## src/rtl/layer1_pkg.sv

```systemverilog
// Shared constants and state encoding for the layer-1 result writer.
package layer1_pkg;

  localparam int unsigned WORDLENGTH = 16;
  localparam int unsigned FRAC_BITS  = 10;
  localparam int unsigned NUM_CH     = 8;
  localparam int unsigned PIXELS     = 1024;
  localparam int unsigned MEM_W      = 32;

  typedef enum logic [1:0] {
    ST_IDLE  = 2'd0,
    ST_WRITE = 2'd1,
    ST_DONE  = 2'd2
  } wr_state_t;

endpackage

```

## src/rtl/layer1_bias_relu_sat.sv

```systemverilog
// One channel of bias add with saturation to the signed word range and optional ReLU.
module layer1_bias_relu_sat #(
  parameter int unsigned WORDLENGTH = 16,
  parameter bit          RELU_EN    = 1'b1
) (
  input  logic [WORDLENGTH-1:0] ch,
  input  logic [WORDLENGTH-1:0] bias,
  output logic [WORDLENGTH-1:0] res_c
);

  logic [WORDLENGTH:0]   sum;
  logic [WORDLENGTH-1:0] sat;

  always_comb begin
    sum = {ch[WORDLENGTH-1], ch} + {bias[WORDLENGTH-1], bias};
    sat = sum[WORDLENGTH-1:0];
    // Sign bit and the bit below disagree only on overflow; sum[W] is the true sign.
    if (sum[WORDLENGTH] != sum[WORDLENGTH-1]) begin
      sat = sum[WORDLENGTH] ? {1'b1, {(WORDLENGTH-1){1'b0}}}
                            : {1'b0, {(WORDLENGTH-1){1'b1}}};
    end
    res_c = sat;
    if (RELU_EN && sat[WORDLENGTH-1]) begin
      res_c = '0;
    end
  end

endmodule

```

## src/rtl/layer1_result_writer.sv

```systemverilog
// Layer-1 back end: bias/saturate/ReLU eight channels, pack into four 32-bit words
// and stream them to the feature-map SRAM with frame-level pixel and address tracking.
module layer1_result_writer #(
  parameter int unsigned WORDLENGTH = layer1_pkg::WORDLENGTH,
  parameter int unsigned NUM_CH     = layer1_pkg::NUM_CH,
  parameter int unsigned PIXELS     = layer1_pkg::PIXELS,
  parameter int unsigned ADDR_W     = 16,
  parameter bit          RELU_EN    = 1'b1
) (
  input  logic                         clk,
  input  logic                         rst,
  input  logic                         in_valid,
  output logic                         in_ready,
  input  logic [NUM_CH*WORDLENGTH-1:0] in_data,
  input  logic [NUM_CH*WORDLENGTH-1:0] bias,
  input  logic [ADDR_W-1:0]            base_addr,
  output logic                         mem_we,
  input  logic                         mem_ready,
  output logic [ADDR_W-1:0]            mem_addr,
  output logic [31:0]                  mem_wdata,
  output logic                         done
);

  import layer1_pkg::*;

  localparam int unsigned VEC_W = NUM_CH * WORDLENGTH;
  localparam int unsigned PIX_W = (PIXELS > 1) ? $clog2(PIXELS) : 1;

  wr_state_t         state_q;
  wr_state_t         state_d;
  logic [PIX_W-1:0]  pix_idx_q;
  logic [1:0]        k_q;
  logic [VEC_W-1:0]  res_q;
  logic [VEC_W-1:0]  res_c;
  logic [ADDR_W-1:0] base_q;
  logic              last_pix;
  logic              last_word;
  logic              word_acc;
  logic              load;
  logic              latch_base;

  // Channel order is preserved: channel 1 stays in the MSBs of the result bank.
  for (genvar c = 0; c < NUM_CH; c++) begin : g_ch
    layer1_bias_relu_sat #(
      .WORDLENGTH (WORDLENGTH),
      .RELU_EN    (RELU_EN)
    ) u_sat (
      .ch    (in_data[c*WORDLENGTH +: WORDLENGTH]),
      .bias  (bias[c*WORDLENGTH +: WORDLENGTH]),
      .res_c (res_c[c*WORDLENGTH +: WORDLENGTH])
    );
  end

  assign last_pix  = (pix_idx_q == PIX_W'(PIXELS - 1));
  assign last_word = (k_q == 2'd3);

  // State register.
  always_ff @(posedge clk or posedge rst) begin
    if (rst) begin
      state_q <= ST_IDLE;
    end else begin
      state_q <= state_d;
    end
  end

  // Next-state logic.
  always_comb begin
    state_d = state_q;
    case (state_q)
      ST_IDLE: begin
        if (in_valid) state_d = ST_WRITE;
      end
      ST_WRITE: begin
        if (mem_ready && last_word) begin
          if (last_pix)      state_d = ST_DONE;
          else if (in_valid) state_d = ST_WRITE;
          else               state_d = ST_IDLE;
        end
      end
      ST_DONE:  state_d = ST_IDLE;
      default:  state_d = ST_IDLE;
    endcase
  end

  // Outputs and datapath controls; in_ready follows mem_ready so pixels chain without bubbles.
  always_comb begin
    in_ready   = 1'b0;
    mem_we     = 1'b0;
    done       = 1'b0;
    word_acc   = 1'b0;
    mem_wdata  = 32'h0;
    case (state_q)
      ST_IDLE:  in_ready = 1'b1;
      ST_WRITE: begin
        mem_we   = 1'b1;
        word_acc = mem_ready;
        in_ready = last_word && mem_ready && !last_pix;
      end
      ST_DONE:  done = 1'b1;
      default:  ;
    endcase
    if (rst) in_ready = 1'b0;
    load       = in_valid && in_ready;
    latch_base = load && (state_q == ST_IDLE) && (pix_idx_q == '0);
    case (k_q)
      2'd0:    mem_wdata = res_q[VEC_W-1    -: 32];
      2'd1:    mem_wdata = res_q[VEC_W-33   -: 32];
      2'd2:    mem_wdata = res_q[VEC_W-65   -: 32];
      default: mem_wdata = res_q[VEC_W-97   -: 32];
    endcase
    mem_addr = base_q + ADDR_W'({pix_idx_q, k_q});
  end

  // Result bank, word/pixel counters and frame base.
  always_ff @(posedge clk or posedge rst) begin
    if (rst) begin
      res_q     <= '0;
      k_q       <= 2'd0;
      pix_idx_q <= '0;
      base_q    <= '0;
    end else begin
      if (load) begin
        res_q <= res_c;
        k_q   <= 2'd0;
      end else if (word_acc) begin
        k_q <= k_q + 2'd1;
      end
      if (latch_base) base_q <= base_addr;
      if (state_q == ST_DONE) begin
        pix_idx_q <= '0;
      end else if (word_acc && last_word && !last_pix) begin
        pix_idx_q <= pix_idx_q + PIX_W'(1);
      end
    end
  end

endmodule

```

## config.mk

```make
export PLATFORM = asap7
export DESIGN_NAME = layer1_result_writer
export DESIGN_NICKNAME = d
export VERILOG_FILES = /design/src/rtl/layer1_pkg.sv /design/src/rtl/layer1_bias_relu_sat.sv /design/src/rtl/layer1_result_writer.sv
export SDC_FILE = /design/constraint.sdc
export NUM_CORES = 1
export LEC_CHECK = 0
export BUFFER_PORTS_ARGS = -buffer_cell BUFx3_ASAP7_75t_R
export CORE_UTILIZATION = 35
export CORNER = WC
export CTS_BUF_LIST = BUFx8_ASAP7_75t_R
export CTS_CLUSTER_SIZE = 25
export DETAILED_ROUTE_END_ITERATION = 16
export PLACE_DENSITY = 0.56
export RECOVER_POWER = 50
export SKIP_CTS_REPAIR_TIMING = 1
export SLEW_MARGIN = 0
export SYNTH_ARGS = -nofsm -noshare
export SYNTH_HDL_FRONTEND = slang
export SYNTH_HIERARCHICAL = 1
export SYNTH_MINIMUM_KEEP_SIZE = 0
export SYNTH_SLANG_ARGS = --single-unit
```

## constraint.sdc

```tcl
# times in ps, capacitances in fF
create_clock -name clk -period 1392 [get_ports clk]
set_input_delay 69.6 -clock clk [delete_from_list [all_inputs] [get_ports clk]]
set_output_delay 69.6 -clock clk [all_outputs]
set_load 2 [all_outputs]
```

==> results.ini <==
[timing]
period_share_pct = 67.2
final-hold-violation-count = 0
slew_viol_final = 300
final.setup.tns_ps = 0
worst_slew_pin_slew_ps = 491
max_freq_ghz = 1.07
setup_slack_ps = 457
setup_viol_count_final = 0
finalClockSkew_ps = 6.31
finalCriticalPeriod_ps = 935
holdWs_ps = 9.38
rsz0062_at_grt = false
slew_headroom_pct = -53.5

[final_layout]
final_core_util_pct = 41.3
nets = 2671
layout-drive-gt1-share_pct = 54.2
fin_cells = 2637
antenna_cells = 0
post-route-cell-area_um2 = 292
syn_to_final_growth_pct = 16.5

[global_routing]
use_m2_pct = 18.5
use_m4_pct = 2.53
grt.total_usage_pct = 8.50
m3_usage_pct = 18.1
grt_max_degree = 95
grt_pass1_vias = 17867
grt_overflow_total = 0
grt_pass1_wl_mm = 9.22
top_usage_layer = M2

[worst_hold_path]
hp-class = primary input to flip-flop
hold_start = base_addr[0]

[power]
power_switching_uw = 312
p_int_uw = 515
combinationalPowerShare_pct = 63.9
p_leak_nw = 2940
ir_drop_mv = 2.42
clkPwrFrac_pct = 10.1
swShare_pct = 37.6
p_per_area_mw_per_mm2 = 2840
power.total_uw = 830
seqPwrFrac_pct = 26.1

[critical_path]
path_max_fanout = 66
r2r-start = pix_idx_q[4]
worst_ep_required_time_ps = 1322
arrival_ps = 866
crit_type = flip-flop to primary output
cp-start-kind = flip-flop
critPathLaunch = k_q[0]
endpoint_kind = primary output

[placement]
place_congestion = 0.555
portBuffers = 326
dpl.cell_count = 2589
hpwl_mm = 4.67
dpl-instance-area_um2 = 286
place_ws_ps = 525

[drt]
drt_pass1_iterations = 4
ant_nets = 0
wl_per_cell_um = 2.25
num_vias = 18862
drc = 0
totalWireLength_mm = 5.93
vias_per_cell = 7.15
first_iter_violations = 402

[yosys]
yosys.area.top_type = DFFASRHQNx1
synthTopCellsByCount = OA21x2 (277), AO21x1 (227), DFFASRHQNx1 (158)
synth_seq_area_share_pct = 23.9
post-synth-top-count-cell = OA21x2
async_flop_share_pct = 100
synth_flop_cell = DFFASRHQNx1
yosys_register_bits = 158
syn_avg_cell_area_um2 = 0.129
syn-instance-count = 1941
netlist_area_um2 = 251
synthTopCellsByArea = DFFASRHQNx1 (24%), OA21x2 (11%), XOR2x2 (9.8%)
synth_top_area_share_pct = 23.9
post_synth_num_cell_types = 48
yosysWarnings = 40

[run]
cap_violations = 0

[die]
rows = 98
die_x_um = 28.8
io_pins = 327
die_area_um2 = 828
core-area_um2 = 707
die_h_um = 28.8
initial_core_util_pct = 35.5

[run_status]
status = finished, violations left
violations = slew limit

[clock_network]
clock_path_buffers = 2
numCtsBuffers = 17
htree_levels = 4
clk_latency_ps = 95
cts_sinks = 158
cts_root_buffer = BUFx8
clk_pin_slew_ps = 26
tritoncts = built

-- cells in the final DEF (no fill, tap or decap), types with 22 or more instances in the layout --
master and count:
AND2x2 115, AND3x1 30, AND4x1 29, AO21x1 226
AO31x2 22, BUFx2 26, BUFx3 323, DFFASRHQNx1 158
INVx1 134, MAJx2 122, NAND2x1 152, NOR2x1 39
OA211x2 55, OA21x2 277, OR2x2 47, OR3x1 28
TIEHIx1 158, XNOR2x2 41, XOR2x2 153
-- power groups by stage --
stage | combinational (mW) | sequential, mW | clock [mW]
after floorplan | 0.416 | 0.213 | 0
after global placement | 0.533 | 0.218 | 0
after detailed placement | 0.535 | 0.219 | 0
after CTS | 0.537 | 0.216 | 0.0849
after global routing | 0.561 | 0.220 | 0.0886
final | 0.530 | 0.216 | 0.0836
-- sequential cells by signal (all words and copies together), names as in the netlist --
name       flops
base_q        16
k_q            2
pix_idx_q     10
res_q        128
state_q        2
-- path summary, 6_finish.rpt --
check / endpoint / slack [ps] / cells past startpoint
worst max-delay path: mem_addr[12] / 457 / 10
worst min-delay path: base_q[0] / 9 / 2
worst max register to register: res_q[15] / 549 / 6
worst min register to register: res_q[32] / 105 / 2
max in group asynchronous: res_q[103] / 871 / 4
min in group asynchronous: base_q[15] / 133 / 3
-- cell type report --
type | instances | area [um2]
flip-flops and latches | 158 | 59.9
fillers | 3699 | 415
inverters | 135 | 5.92
clock inverters | 14 | 1.95
clock buffers | 18 | 3.15
multi-input cells | 1548 | 176
tie cells | 166 | 7.26
well taps | 246 | 7.17
repair buffers | 352 | 30.5
-- per-layer routing --
layer	routed length, um	up-vias
M2	2280	10494
M3	3030	745
M6	0	0
M4	383	216
M1	-	7407
M7	0	-
M5	233	0
-- kinds of logic after synthesis --
logic type                 synth area share [%]
xor gates and xnor gates                   14.0
adders and majority gates                  7.76
buffers and inverters                      5.64
and+or+nand+nor                            19.4
other                                     0.157
DFF                                        23.9
AOI/OAI and AO/OA                          29.1
-- worst max-delay path, cell delays in order (launching register included) --
cell and delay, ps:
DFFASRHQNx1 93, BUFx2 197, NOR2x1 97, FAx1 73
MAJx2 54, MAJx2 38, OA22x2 44, OA31x2 47
OA21x2 33, XNOR2x2 52, BUFx3 30
Note: power is estimated with default switching activity, not from simulation.
